==> src/rtl/tpuv1_host_seq.sv <==
`default_nettype none
// ============================================================================
// Module   : tpuv1_host_seq
// Summary  : Bus initiator that loads A/B/C into a tpuv1, starts the multiply,
//            waits it out and streams the C matrix back on a valid/ready port.
// Revision : 1.0
// ============================================================================
module tpuv1_host_seq #(
    parameter int DIM         = 8,
    parameter int BITS_AB     = 8,
    parameter int BITS_C      = 16,
    parameter int ADDRW       = 16,
    parameter int DATAW       = 64,
    parameter int WAIT_CYCLES = 24
) (
    input  logic             clk,
    input  logic             rst_n,
    input  logic             start,
    input  logic             clear_c,
    output logic             busy,
    output logic             done,
    input  logic             in_valid,
    output logic             in_ready,
    input  logic [DATAW-1:0] in_data,
    output logic             out_valid,
    input  logic             out_ready,
    output logic [DATAW-1:0] out_data,
    output logic             r_w,
    output logic [ADDRW-1:0] addr,
    output logic [DATAW-1:0] dataIn,
    input  logic [DATAW-1:0] dataOut
);

    localparam int c_CNTW  = $clog2(2*DIM) + 1;
    localparam int c_WAITW = $clog2(WAIT_CYCLES) + 1;

    localparam logic [ADDRW-1:0] c_BASE_A    = ADDRW'(16'h0100);
    localparam logic [ADDRW-1:0] c_BASE_B    = ADDRW'(16'h0200);
    localparam logic [ADDRW-1:0] c_BASE_C    = ADDRW'(16'h0300);
    localparam logic [ADDRW-1:0] c_ADDR_STRT = ADDRW'(16'h0400);

    generate
        if (DATAW != DIM*BITS_AB || DATAW != 4*BITS_C || WAIT_CYCLES < 3*DIM-1) begin : g_param_check
            $error("tpuv1_host_seq: inconsistent parameter set");
        end
    endgenerate

    typedef enum logic [2:0] {
        S_IDLE   = 3'd0,
        S_LOAD_A = 3'd1,
        S_LOAD_B = 3'd2,
        S_LOAD_C = 3'd3,
        S_START  = 3'd4,
        S_WAIT   = 3'd5,
        S_READ_C = 3'd6,
        S_DRAIN  = 3'd7
    } state_t;

    state_t              r_state, w_state;
    logic                r_clr, w_clr;
    logic [c_CNTW-1:0]   r_cnt, w_cnt;
    logic [c_WAITW-1:0]  r_wait, w_wait;
    logic                r_busy, w_busy;
    logic                r_done, w_done;
    logic                r_out_valid, w_out_valid;
    logic [DATAW-1:0]    r_out_data, w_out_data;
    logic                r_rw, w_rw;
    logic [ADDRW-1:0]    r_addr, w_addr;
    logic [DATAW-1:0]    r_din, w_din;

    logic                w_accept;
    logic                w_slot_free;
    logic [c_CNTW-1:0]   w_cnt_inc;

    // Rows/half-rows are one bus word apart, i.e. 8 bytes.
    function automatic logic [ADDRW-1:0] f_word_addr(input logic [ADDRW-1:0] base,
                                                     input logic [c_CNTW-1:0] idx);
        return base + ADDRW'({idx, 3'b000});
    endfunction

    assign in_ready    = (r_state == S_LOAD_A) || (r_state == S_LOAD_B) ||
                         ((r_state == S_LOAD_C) && !r_clr);
    assign w_accept    = in_valid && in_ready;
    assign w_slot_free = !r_out_valid || out_ready;
    assign w_cnt_inc   = r_cnt + c_CNTW'(1);

    always_ff @(posedge clk or negedge rst_n) begin
        if (!rst_n) begin
            r_state     <= S_IDLE;
            r_clr       <= 1'b0;
            r_cnt       <= '0;
            r_wait      <= '0;
            r_busy      <= 1'b0;
            r_done      <= 1'b0;
            r_out_valid <= 1'b0;
            r_out_data  <= '0;
            r_rw        <= 1'b0;
            r_addr      <= '0;
            r_din       <= '0;
        end else begin
            r_state     <= w_state;
            r_clr       <= w_clr;
            r_cnt       <= w_cnt;
            r_wait      <= w_wait;
            r_busy      <= w_busy;
            r_done      <= w_done;
            r_out_valid <= w_out_valid;
            r_out_data  <= w_out_data;
            r_rw        <= w_rw;
            r_addr      <= w_addr;
            r_din       <= w_din;
        end
    end

    always_comb begin
        w_state     = r_state;
        w_clr       = r_clr;
        w_cnt       = r_cnt;
        w_wait      = r_wait;
        w_busy      = r_busy;
        w_done      = 1'b0;
        w_out_valid = r_out_valid;
        w_out_data  = r_out_data;
        w_rw        = 1'b0;
        w_addr      = '0;
        w_din       = '0;

        if (r_out_valid && out_ready) begin
            w_out_valid = 1'b0;
        end

        case (r_state)
            S_IDLE: begin
                if (start) begin
                    w_clr   = clear_c;
                    w_busy  = 1'b1;
                    w_cnt   = '0;
                    w_state = S_LOAD_A;
                end
            end
            S_LOAD_A, S_LOAD_B: begin
                if (w_accept) begin
                    w_rw   = 1'b1;
                    w_addr = f_word_addr((r_state == S_LOAD_A) ? c_BASE_A : c_BASE_B, r_cnt);
                    w_din  = in_data;
                    if (r_cnt == c_CNTW'(DIM-1)) begin
                        w_cnt   = '0;
                        w_state = (r_state == S_LOAD_A) ? S_LOAD_B : S_LOAD_C;
                    end else begin
                        w_cnt = w_cnt_inc;
                    end
                end
            end
            S_LOAD_C: begin
                // With clear_c the zero fill runs unthrottled, one word per cycle.
                if (r_clr || w_accept) begin
                    w_rw   = 1'b1;
                    w_addr = f_word_addr(c_BASE_C, r_cnt);
                    w_din  = r_clr ? '0 : in_data;
                    if (r_cnt == c_CNTW'(2*DIM-1)) begin
                        w_cnt   = '0;
                        w_state = S_START;
                    end else begin
                        w_cnt = w_cnt_inc;
                    end
                end
            end
            S_START: begin
                w_rw    = 1'b1;
                w_addr  = c_ADDR_STRT;
                w_wait  = c_WAITW'(WAIT_CYCLES);
                w_state = S_WAIT;
            end
            S_WAIT: begin
                // First WAIT cycle carries the start write; WAIT_CYCLES idle cycles follow.
                if (r_wait == '0) begin
                    w_addr  = c_BASE_C;
                    w_state = S_READ_C;
                end else begin
                    w_wait = r_wait - c_WAITW'(1);
                end
            end
            S_READ_C: begin
                w_addr = f_word_addr(c_BASE_C, r_cnt);
                if (w_slot_free) begin
                    w_out_data  = dataOut;
                    w_out_valid = 1'b1;
                    if (r_cnt == c_CNTW'(2*DIM-1)) begin
                        w_cnt   = '0;
                        w_addr  = '0;
                        w_state = S_DRAIN;
                    end else begin
                        w_cnt  = w_cnt_inc;
                        w_addr = f_word_addr(c_BASE_C, w_cnt_inc);
                    end
                end
            end
            S_DRAIN: begin
                if (r_out_valid && out_ready) begin
                    w_done  = 1'b1;
                    w_busy  = 1'b0;
                    w_state = S_IDLE;
                end
            end
            default: begin
                w_state = S_IDLE;
            end
        endcase
    end

    assign busy      = r_busy;
    assign done      = r_done;
    assign out_valid = r_out_valid;
    assign out_data  = r_out_data;
    assign r_w       = r_rw;
    assign addr      = r_addr;
    assign dataIn    = r_din;

endmodule
`default_nettype wire

==> config.mk <==
export PLATFORM = asap7
export DESIGN_NAME = tpuv1_host_seq
export DESIGN_NICKNAME = d
export VERILOG_FILES = /design/src/rtl/tpuv1_host_seq.sv
export SDC_FILE = /design/constraint.sdc
export NUM_CORES = 1
export LEC_CHECK = 0
export ABC_AREA = 1
export BUFFER_PORTS_ARGS = -buffer_cell BUFx3_ASAP7_75t_R
export CAP_MARGIN = 5
export CORE_MARGIN = 1.2
export CORE_UTILIZATION = 51
export CORNER = BC
export DETAILED_ROUTE_END_ITERATION = 8
export GPL_TIMING_DRIVEN = 0
export PLACE_DENSITY = 0.88
export SYNTH_ARGS = -nofsm -noshare
export SYNTH_HDL_FRONTEND = slang
export SYNTH_SLANG_ARGS = --single-unit
==> constraint.sdc <==
# times in ps, capacitances in fF
create_clock -name clk -period 250 [get_ports clk]
set_input_delay 12.5 -clock clk [delete_from_list [all_inputs] [get_ports clk]]
set_output_delay 12.5 -clock clk [all_outputs]
set_load 5 [all_outputs]
[Word-level counts from Yosys, hierarchy flattened]
Index checks and enable logic that the tools add are counted.
Word-level totals
  logic and storage cells: 98
  output and inout port bits: 149
  register bits: 163
Cells by class
  multiplexer cells: 42
  reduce and logical (&&, ||, !) cells: 21
  add/subtract/negate cells: 5
  eq/ne operators: 19
Operator list (number)
  64-bit 2-to-1 mux: 3
  64-bit one-hot mux with 2 select lines: 1
  11-bit one-hot mux with 5 select lines: 1
  11-bit 2-to-1 mux: 4
  5-bit 2-to-1 mux: 6
  3-bit 2-to-1 mux: 9
  10-bit by 8-bit adder with 11-bit output, first input constant: 2
  3-bit one-hot mux with 7 select lines: 1
  10-bit 2-to-1 mux: 2
  5-bit one-hot mux with 4 select lines: 1
  2-bit inequality test, second input constant: 8
  3-bit == test, second input constant: 4
  6-bit one-hot mux with 2 select lines: 1
  10-bit by 8-bit adder with 11-bit output: 1
  1-bit 2-to-1 mux: 10
  9-bit AND reduction: 1
  3-bit by 2-bit == test with 1-bit output, second input constant: 2
  6-bit zero test: 1
  6-bit 2-to-1 mux: 1
  2-bit AND reduction: 3
  6-bit by 1-bit subtractor with 6-bit output, second input constant: 1
  5-bit by 1-bit adder with 5-bit output, second input constant: 1
  5-bit by 3-bit == test with 1-bit output, second input constant: 1
  5-bit by 4-bit == test with 1-bit output, second input constant: 1
  13 further kinds: 21

[Depth between registers and ports, before layout]
Gate-level depths: netlist of run 1.
  depth after elaboration: 7
  gate-level depth with buffers: 10

[Worst setup path before layout of run 1]
OpenSTA, ideal clock, no wires.
  kind: register -> register
  start point: reg r_state[0]
  end point: reg r_out_data[46] (netlist: out_data[46])
  data required time: 235.4 ps
  arrival time: 172.5 ps
  cell stages (with the launch flop): 10
  path slack: 62.8 ps
  cell sequence: DFFASRHQNx1 > BUFx6f > INVx4 > NOR2x2 > NAND2x2 > NOR2x2 > BUFx6f > BUFx6f > NOR2x1 > AO21x2
Between the ends
  word-level cells in the longest chain between the ends: 2
RTL lines
  start: declaration: RTL line 59  | state_t r_state, w_state;
  start signal: assignment: RTL line 101  | r_state <= w_state;
  3-bit == test: RTL line 132  | case (r_state)
  2-bit AND reduction (no line)
  end signal: assignment: RTL line 108  | r_out_data <= w_out_data;
  end: declaration: RTL line 66  | logic [DATAW-1:0] r_out_data, w_out_data;
No other way between the ends.
A chain may end at the register's enable or synchronous reset.

[Final worst setup path of run 1]
  start point: reg r_state[0]
  end point: reg r_out_data[51] (netlist: out_data[51])
The elaborated chain is that of the path after synthesis.

==> impl_metrics.py, run 1 <==
metrics = {
    "timing": {
        "setup_tns_ps": 0,
        "layout_worst_path_cycle_share_pct": 94.4,
        "hold_viol_final": 0,
        "setup_viol": 0,
        "maxSlewHeadroom_pct": 60.1,
        "drv_slew": 0,
        "tightest_slew_ps": 128,
        "fmax_mhz": 4240,
        "fin_hold_ws_ps": 5.81,
        "grt_setup_unrepaired": "false",
        "finalClockSkew_ps": 5.00,
        "finalCriticalPeriod_ps": 236,
    },
    "yosys": {
        "syn_area_per_cell_um2": 0.147,
        "ys_seq_area_share_pct": 58.1,
        "ys_warn_count": 1,
        "syn_area_um2": 101,
        "synth_cell_types": 27,
        "synth_seq_cells": 155,
        "syn_inst": 690,
    },
    "floorplanning": {
        "initial_core_util_pct": 52.5,
        "fp.dieW_um": 16.5,
        "core_area_um2": 193,
        "row_count": 51,
        "die_y_um": 16.5,
        "ios": 283,
        "dieArea_um2": 272,
    },
    "pwr": {
        "switching_share_pct": 43.5,
        "p_comb_share_pct": 56.5,
        "power_frac_seq_pct": 27.0,
        "p_clk_share_pct": 16.5,
        "p_sw_mw": 2.52,
        "p_leak_nw": 93.8,
        "internal_power_mw": 3.27,
        "ir_drop_uv": 11100,
        "power.density_nw_per_um2": 32100,
    },
    "outcome": {
        "outcome": "completed",
    },
    "global_route": {
        "grt_pass1_vias": 9082,
        "grt_pass1_wl_um": 4880,
        "use_m4_pct": 4.50,
        "grt_usage_pct": 14.7,
        "grt_util_m2_pct": 26.2,
        "grt_max_degree": 61,
        "m3_usage_pct": 34.2,
        "grt_busiest_layer": "M3",
        "grt.overflow.total": 0,
    },
    "clock_network": {
        "cts.sinks": 155,
        "cts_max_level": 4,
        "cts_setup_buffers": 0,
        "path_clk_slew_ps": 14,
        "cts_buffers": 17,
        "root_buffer": "BUFx4",
        "cts_tree": "built",
        "cts_buffer_depth": 2,
        "clk_latency_ps": 64,
    },
    "drt": {
        "routed_wl_um": 4740,
        "dr_wl_m3_um": 2490,
        "dr_total_vias": 11800,
        "wl_m2_um": 1070,
        "postRouteAntennaNets": 0,
        "viasPerCell": 6.61,
        "firstDrtPassIters": 4,
        "drt_iter0_markers": 318,
        "routedWlPerCell_um": 2.65,
        "drc": 0,
        "m4_length_um": 715,
    },
    "final_layout": {
        "final_common_cell": "BUFx2",
        "num_antenna_cells": 0,
        "fillCellCount": 408,
        "layout_common_cells": "545 x BUFx2, 288 x BUFx3, 160 x INVx1",
        "nNetsFinal": 1810,
        "drive_gt1_share_pct": 57.7,
        "syn_to_final_growth_pct": 78.4,
    },
    "placement": {
        "gp_congestion": 0.559,
        "dp_hpwl_um": 1870,
        "place.port_buffers": 274,
    },
    "worst_setup_path": {
        "r2r_slack_ps": 14,
        "reg2reg_to": "out_data[51]$_DFFE_PN0P_",
        "timing.rr.start": "r_state[0]$_DFFE_PN0P_",
        "end_kind": "flip-flop",
        "cp.arrival_ps": 286,
        "critPathMaxFanout": 10,
        "cp.required_ps": 300,
        "reg2regPathDepth": 10,
        "worstSetupStartpointType": "flip-flop",
        "worst-setup-path-type": "reg -> reg",
    },
    "worst_hold_path": {
        "min-delay-path-class": "in -> reg",
        "holdPathEnd": "r_cnt[2]$_DFFE_PN0P_",
        "hp-start": "in_valid",
        "holdPathStages": 6,
    },
    "run": {
        "cap_violations": 0,
    },
}
-- power groups by stage --
stage / combinational [mW] / clock (mW) / sequential [mW]
floorplan: 1.87 / 0 / 1.51
global placement: 2.55 / 0 / 1.52
finish: 3.28 / 0.953 / 1.56
CTS: 2.81 / 0.918 / 1.51
global route: 3.33 / 0.972 / 1.57
detailed placement: 2.58 / 0 / 1.53
-- worst max path at each step --
stage,startpoint,to,cells past startpoint
2_1_floorplan,r_state[0]$_DFFE_PN0P_,out_data[46]$_DFFE_PN0P_,9
3_3_place_gp,r_state[0]$_DFFE_PN0P_,out_data[52]$_DFFE_PN0P_,9
3_5_place_dp,r_state[0]$_DFFE_PN0P_,out_data[52]$_DFFE_PN0P_,9
4_1_cts,r_state[0]$_DFFE_PN0P_,out_data[59]$_DFFE_PN0P_,9
5_1_grt,r_state[0]$_DFFE_PN0P_,out_data[54]$_DFFE_PN0P_,10
6_report,r_state[0]$_DFFE_PN0P_,out_data[51]$_DFFE_PN0P_,10
-- kinds of logic (layout without fill, tap and decap cells) --
group	after synthesis	after routing	synth area share (%)
DFF	155	155	58.1
buffers and inverters	201	1039	10.3
xor gates and xnor gates	5	5	0.793
and+or+nand+nor	214	214	19.8
other	2	163	0.0865
AOI/OAI and AO/OA	113	113	10.9
-- worst max-delay path, stage by stage, from the launching register on --
cell and delay, ps:
DFFASRHQNx1 43, BUFx6f 20, INVx4 13, NOR2x2 12, NAND2x2 21, NOR2x2 22
BUFx6f 23, BUFx6f 19, NOR2x1 11, AO21x2 14, BUFx2 13
-- synth_stat cells --
cell,instances,area share [%]
NAND3x1,6,0.95
OA21x2,4,0.40
INVx1,160,6.9
BUFx2,15,1.1
BUFx3,14,1.2
AND2x2,65,5.6
OAI21x1,13,1.5
BUFx6f,4,0.58
INVx4,1,0.087
OR2x2,1,0.087
OAI22x1,2,0.29
NOR3x1,3,0.48
OR4x1,2,0.20
AO21x1,68,5.9
NOR2x2,6,0.87
AOI21x1,16,1.8
INVx2,6,0.35
TIEHIx1,1,0.043
AO21x2,10,1.0
NAND2x2,4,0.58
XOR2x2,5,0.79
NOR2x1,86,7.4
AND3x1,4,0.35
INVx3,1,0.072
NAND2x1,37,3.2
TIELOx1,1,0.043
DFFASRHQNx1,155,58
-- per-layer routing --
layer / up-vias / share of wire, %
M3: 1685 / 53
M5: 6 / 9.7
M6: 0 / 0.021
M4: 417 / 15
M2: 5908 / 23
M1: 3819 / -
M7: - / 0
-- timing repair --
| action | in CTS | in global routing |
|---|---|---|
| resized for setup | 0 | 0 |
| hold buffers | 254 | 276 |
| endpoints found under the hold margin | 180 | 143 |
-- state kept, by name (all words and copies together), names as in the netlist, 3 cells and up --
signal and flops:
r_wait 6, dataIn 64, addr 8, out_data 64, r_cnt 5, r_state 3
-- through the flow --
step                      util (%)  std cells  worst slack [ps]  total power, mW  cell area (um^2)
after floorplan                  -        851              62.8             3.38               108
after global placement        70.1       1227              44.3             4.07               135
after detailed placement      70.5       1229              44.7             4.11               136
after CTS                     83.2       1515              37.7             5.24               160
after global routing          93.7       1791              9.95             5.87               180
final                         93.7       1791              14.1             5.79               180
-- layout make-up --
cell class | count | area, um^2 | area share [%]
clock buffer | 21 | 4.24 | 2.35
tap | 102 | 2.97 | 1.65
buffer | 33 | 2.90 | 1.61
timing repair buffer | 806 | 63.2 | 35.1
multi-input combinational | 332 | 31.8 | 17.7
tie | 163 | 7.13 | 3.95
clock inverter | 11 | 1.78 | 0.986
sequential | 155 | 58.8 | 32.6
inverter | 168 | 7.51 | 4.16
No activity file was read; power rests on OpenSTA's default activity.
==> run 2, diff against run 1 <==
PLACE_DENSITY = 0.79   (was 0.88)
==> run 2 against run 1 <==
  * Cell count barely moved
  * Clock skew rose by 0.33 ps
  * Power fell by 1.7%
  * Clock power is 6.3% lower
  * Sequential cell count did not move
  * Register-to-register slack gained 4 ps
  * Design area rose by 0.12%
  * Critical path type unchanged
==> impl_metrics.py, run 2 (synthesis results as in run 1) <==
metrics = {
    "pwr": {
        "p_sw_mw": 2.49,
        "power_frac_seq_pct": 27.4,
        "internal_power_mw": 3.20,
        "finalPower_mw": 5.70,
        "p_clk_share_pct": 15.7,
        "power.density_nw_per_um2": 31500,
        "p_comb_share_pct": 56.9,
        "p_leak_nw": 93.4,
        "switching_share_pct": 43.7,
        "ir_drop_uv": 11600,
    },
    "drt": {
        "dr_total_vias": 11400,
        "dr_wl_m3_um": 2330,
        "drc": 0,
        "m4_length_um": 595,
        "routed_wl_um": 4390,
        "drt_iter0_markers": 306,
        "postRouteAntennaNets": 0,
        "firstDrtPassIters": 4,
        "routedWlPerCell_um": 2.45,
        "viasPerCell": 6.37,
        "wl_m2_um": 1060,
    },
    "worst_setup_path": {
        "cp.arrival_ps": 279,
        "timing.rr.start": "r_state[0]$_DFFE_PN0P_",
        "r2r_slack_ps": 18,
        "worst-setup-path-type": "reg -> reg",
        "setup.worst_path.end": "out_data[47]$_DFFE_PN0P_",
        "reg2reg_to": "out_data[47]$_DFFE_PN0P_",
        "worstSetupStartpointType": "flip-flop",
        "critPathMaxFanout": 10,
        "cp.required_ps": 297,
        "end_kind": "flip-flop",
        "reg2regPathDepth": 10,
        "worstSetupStartpoint": "r_state[0]$_DFFE_PN0P_",
    },
    "timing": {
        "grt_setup_unrepaired": "false",
        "setup_tns_ps": 0,
        "layout_worst_path_cycle_share_pct": 93.0,
        "hold_viol_final": 0,
        "finalClockSkew_ps": 5.32,
        "setup_viol": 0,
        "tightest_slew_ps": 208,
        "drv_slew": 0,
        "fmax_mhz": 4300,
        "fin_hold_ws_ps": 2.50,
        "finalCriticalPeriod_ps": 232,
        "maxSlewHeadroom_pct": 34.9,
    },
    "final_layout": {
        "fin_util_pct": 93.8,
        "layout_common_cells": "544 x BUFx2, 288 x BUFx3, 160 x INVx1",
        "drive_gt1_share_pct": 57.6,
        "nNetsFinal": 1809,
        "design_area_um2": 181,
        "syn_to_final_growth_pct": 78.6,
        "final_common_cell": "BUFx2",
        "num_antenna_cells": 0,
        "fillCellCount": 428,
    },
    "clock_network": {
        "root_buffer": "BUFx4",
        "clk_latency_ps": 64,
        "cts_buffers": 17,
        "cts_buffer_depth": 2,
        "cts.sinks": 155,
        "path_clk_slew_ps": 13,
        "cts_tree": "built",
        "cts.repair.resized": 0,
        "cts_max_level": 4,
    },
    "floorplanning": {
        "initial_core_util_pct": 52.5,
        "die_y_um": 16.5,
        "core_area_um2": 193,
        "ios": 283,
        "dieArea_um2": 272,
        "fp.dieW_um": 16.5,
        "row_count": 51,
    },
    "placement": {
        "place.port_buffers": 274,
        "gp_congestion": 0.567,
        "place_area_um2": 136,
        "dp_hpwl_um": 1900,
    },
    "global_route": {
        "grt_pass1_vias": 8616,
        "grt_max_degree": 56,
        "grt_usage_pct": 13.4,
        "grt_pass1_wl_um": 4500,
        "grt.overflow.total": 0,
    },
    "worst_hold_path": {
        "min-delay-path-class": "in -> reg",
    },
    "outcome": {
        "outcome": "completed",
    },
    "run": {
        "cap_violations": 0,
    },
}
## run 2: layer usage
layer / global-route usage (%) / part of all wire [%] / vias to the layer above
M3: 31.8 / 53 / 1428
M5: 6.32 / 9.1 / 2
M2: 23.4 / 24 / 5808
M1: - / - / 3817
M4: 3.71 / 14 / 344
M7: 0 / 0 / -
M6: 0 / 0.023 / 0
## run 2: metrics by stage
step,instances,worst slack [ps]
finish,1790,17.6
global route,1790,16.7
CTS,1516,35.9
detailed placement,1229,44.6
global placement,1227,45.8
floorplan,851,62.8
## run 2: repair_timing
item	4_1_cts	5_1_grt
hold buffers	255	274
setup buffers	0	0
endpoints found under the hold margin	196	196
## run 2: worst min path at each step
stage | end | start | depth (start not counted)
finish | out_data[49]$_DFFE_PN0P_ | dataOut[49] | 5
global route | out_data[49]$_DFFE_PN0P_ | dataOut[49] | 5
CTS | out_data[8]$_DFFE_PN0P_ | dataOut[8] | 2
detailed placement | dataIn[19]$_DFF_PN0_ | in_data[19] | 2
global placement | dataIn[4]$_DFF_PN0_ | in_data[4] | 2
floorplan | addr[10]$_DFF_PN0_ | rst_n | 0
## run 2: worst max-delay path, cell delays in order, from the launching register on
cell and delay (ps):
DFFASRHQNx1 43, BUFx6f 20, INVx4 13, NOR2x2 11, NAND2x2 20, NOR2x2 22
BUFx6f 23, BUFx6f 20, NOR2x1 10, AO21x2 13, BUFx2 13
## run 2: final cells by class
cell class / instances / area (um^2) / share of cell area, %
inverter: 168 / 7.51 / 4.16
timing repair buffer: 805 / 63.2 / 35.0
clock buffer: 18 / 3.54 / 1.96
tie: 163 / 7.13 / 3.95
tap: 102 / 2.97 / 1.65
buffer: 33 / 2.90 / 1.61
clock inverter: 14 / 2.77 / 1.53
sequential: 155 / 58.8 / 32.5
multi-input combinational: 332 / 31.8 / 17.6
## run 2: power groups by stage
| stage | clock (mW) | combinational, mW | sequential [mW] |
|---|---|---|---|
| floorplan | 0 | 1.87 | 1.51 |
| global placement | 0 | 2.56 | 1.52 |
| detailed placement | 0 | 2.58 | 1.53 |
| CTS | 0.874 | 2.82 | 1.51 |
| global route | 0.914 | 3.32 | 1.57 |
| finish | 0.893 | 3.24 | 1.56 |
==> run 3, diff against run 2 <==
CORE_ASPECT_RATIO = 0.75   (was unset)
RECOVER_POWER = 100   (was unset)
==> run 3 against run 2 <==
  * Sequential share of layout area rose by 0.34 points
  * Sequential power barely moved
  * Setup slack got worse by 5.8 ps
  * Critical endpoint is now out_data[54]$_DFFE_PN0P_
==> impl_metrics.py, run 3 (synthesis results as in run 1) <==
metrics = {
    "worst_setup_path": {
        "cp.arrival_ps": 288,
        "cp.required_ps": 300,
        "reg2reg_to": "out_data[54]$_DFFE_PN0P_",
        "r2r_slack_ps": 12,
        "critPathMaxFanout": 10,
        "worst_path_largest_cell_delay_ps": 44,
        "critPathMostFrequentCell": "BUFx6f",
        "reg2regPathDepth": 10,
        "critPathSlowestCell": "DFFASRHQNx1",
        "worstSetupStartpointType": "flip-flop",
        "timing.rr.start": "r_state[0]$_DFFE_PN0P_",
        "worst-setup-path-type": "reg -> reg",
        "path_cells": "BUFx6f, INVx4, NOR2x1, NAND2x2, NOR2x2, BUFx6f, BUFx6f, NOR2x1, AO21x2, BUFx2",
        "end_kind": "flip-flop",
    },
    "final_layout": {
        "syn_to_final_growth_pct": 76.8,
        "drive_gt1_share_pct": 57.2,
        "final_cell_count_no_fill": 1776,
        "fillCellCount": 513,
        "num_antenna_cells": 0,
        "nNetsFinal": 1809,
        "layout_common_cells": "695 x BUFx2, 164 x INVx1, 155 x DFFASRHQNx1, 155 x TIEHIx1, 139 x BUFx3",
        "final_common_cell": "BUFx2",
    },
    "clock_network": {
        "cts_setup_buffers": 0,
        "cts_tree": "built",
        "root_buffer": "BUFx4",
        "cts_buffers": 17,
        "clk_latency_ps": 65,
        "cts_max_level": 4,
        "cts_buffer_depth": 2,
        "path_clk_slew_ps": 15,
        "cts.sinks": 155,
    },
    "floorplanning": {
        "dieArea_um2": 272,
        "fp.dieW_um": 18.7,
        "die_y_um": 14.6,
        "core_area_um2": 192,
        "initial_core_util_pct": 52.5,
        "row_count": 44,
        "ios": 283,
    },
    "timing": {
        "finalClockSkew_ps": 4.75,
        "drv_slew": 0,
        "setup_tns_ps": 0,
        "layout_worst_path_cycle_share_pct": 95.3,
        "fmax_mhz": 4200,
        "maxSlewHeadroom_pct": 27.8,
        "fin_ws_ps": 11.9,
        "finalCriticalPeriod_ps": 238,
        "hold_viol_final": 0,
        "setup_viol": 0,
        "tightest_slew_ps": 231,
        "fin_hold_ws_ps": 3.32,
        "grt_setup_unrepaired": "false",
    },
    "placement": {
        "dp_slack_ps": 44.5,
        "place.port_buffers": 274,
        "gp_congestion": 0.557,
        "place_inst": 1215,
        "dp_hpwl_um": 1810,
    },
    "drt": {
        "firstDrtPassIters": 4,
        "drc": 0,
        "routedWlPerCell_um": 2.58,
        "dr_wl_m3_um": 2310,
        "wl_m2_um": 1130,
        "drt_iter0_markers": 363,
        "dr_total_vias": 11800,
        "m4_length_um": 823,
        "postRouteAntennaNets": 0,
        "routed_wl_um": 4590,
        "viasPerCell": 6.65,
    },
    "global_route": {
        "grt_pass1_wl_um": 4610,
        "grt_pass1_vias": 8796,
        "grt.overflow.total": 0,
        "grt_max_degree": 62,
        "grt_usage_pct": 13.6,
    },
    "run": {
        "cap_violations": 0,
    },
    "pwr": {
        "power.density_nw_per_um2": 31400,
        "ir_drop_uv": 20500,
        "p_leak_nw": 89.0,
        "finalPower_mw": 5.61,
    },
    "worst_hold_path": {
        "hp-start": "dataOut[39]",
        "holdPathStages": 5,
        "min-delay-path-class": "in -> reg",
        "holdPathEnd": "out_data[39]$_DFFE_PN0P_",
    },
    "outcome": {
        "outcome": "completed",
    },
}
## run 3: cell count changes in the layout (fill, tap and decap cells not counted), moves of 3 or more
cell,change
INVx5,-4
INVx1,+4
NOR2x1,+3
INVx2,-4
BUFx3,-149
CKINVDCx8,+3
NOR2x2,-3
CKINVDCx5p33,+3
BUFx2,+151
## run 3: worst max-delay path by stage
stage | startpoint | endpoint | slack [ps] | cells after the start
CTS | r_state[0]$_DFFE_PN0P_ | out_data[57]$_DFFE_PN0P_ | 36 | 9
detailed placement | r_state[0]$_DFFE_PN0P_ | out_data[50]$_DFFE_PN0P_ | 44 | 9
floorplan | r_state[0]$_DFFE_PN0P_ | out_data[46]$_DFFE_PN0P_ | 63 | 9
global placement | r_state[0]$_DFFE_PN0P_ | out_data[50]$_DFFE_PN0P_ | 46 | 9
global route | r_state[0]$_DFFE_PN0P_ | out_data[48]$_DFFE_PN0P_ | 8 | 10
finish | r_state[0]$_DFFE_PN0P_ | out_data[54]$_DFFE_PN0P_ | 12 | 10
## run 3: repair_timing
action / 4_1_cts / 5_1_grt
endpoints found under the hold margin: 190 / 190
endpoints found under the setup margin: 0 / 0
hold buffers: 252 / 277
gates resized for setup: 0 / 0
## run 3: through the flow
stage / instance area [um^2] / util (%)
global placement: 135 / 70.0
floorplan: 108 / -
CTS: 162 / 83.9
global route: 179 / 92.9
finish: 179 / 92.9
detailed placement: 135 / 70.3
## run 3: routing by layer
layer  global-route usage, %  part of all wire (%)
M3                      29.9                    50
M5                      5.87                   7.1
M4                      5.12                    18
M7                         0                     0
M6                         0                 0.022
M2                      25.2                    25
## run 3: where the power goes
group          switching (mW)  internal [mW]  leakage (nW)  total, mW
Sequential              0.265           1.30          17.1       1.56
Clock                   0.499          0.439          4.78      0.938
Combinational            1.78           1.33          67.1       3.11
## run 3: layout make-up
type,count,area (um^2),area share (%)
plain buffers,33,2.80,1.57
clock buffers,17,3.37,1.88
clock inverters,15,4.46,2.50
inverters,168,7.45,4.17
multi-input cells,332,31.6,17.7
flip-flops and latches,155,58.8,32.9
well taps,88,2.57,1.44
tie cells,163,7.13,3.99
repair buffers,805,60.6,33.9
## run 3: critical path: cells and delay by family (launching register included)
kind,cells,cell delay [ps]
buf+inv,5,89
flops,1,44
simple gates,4,69
compound gates,1,14
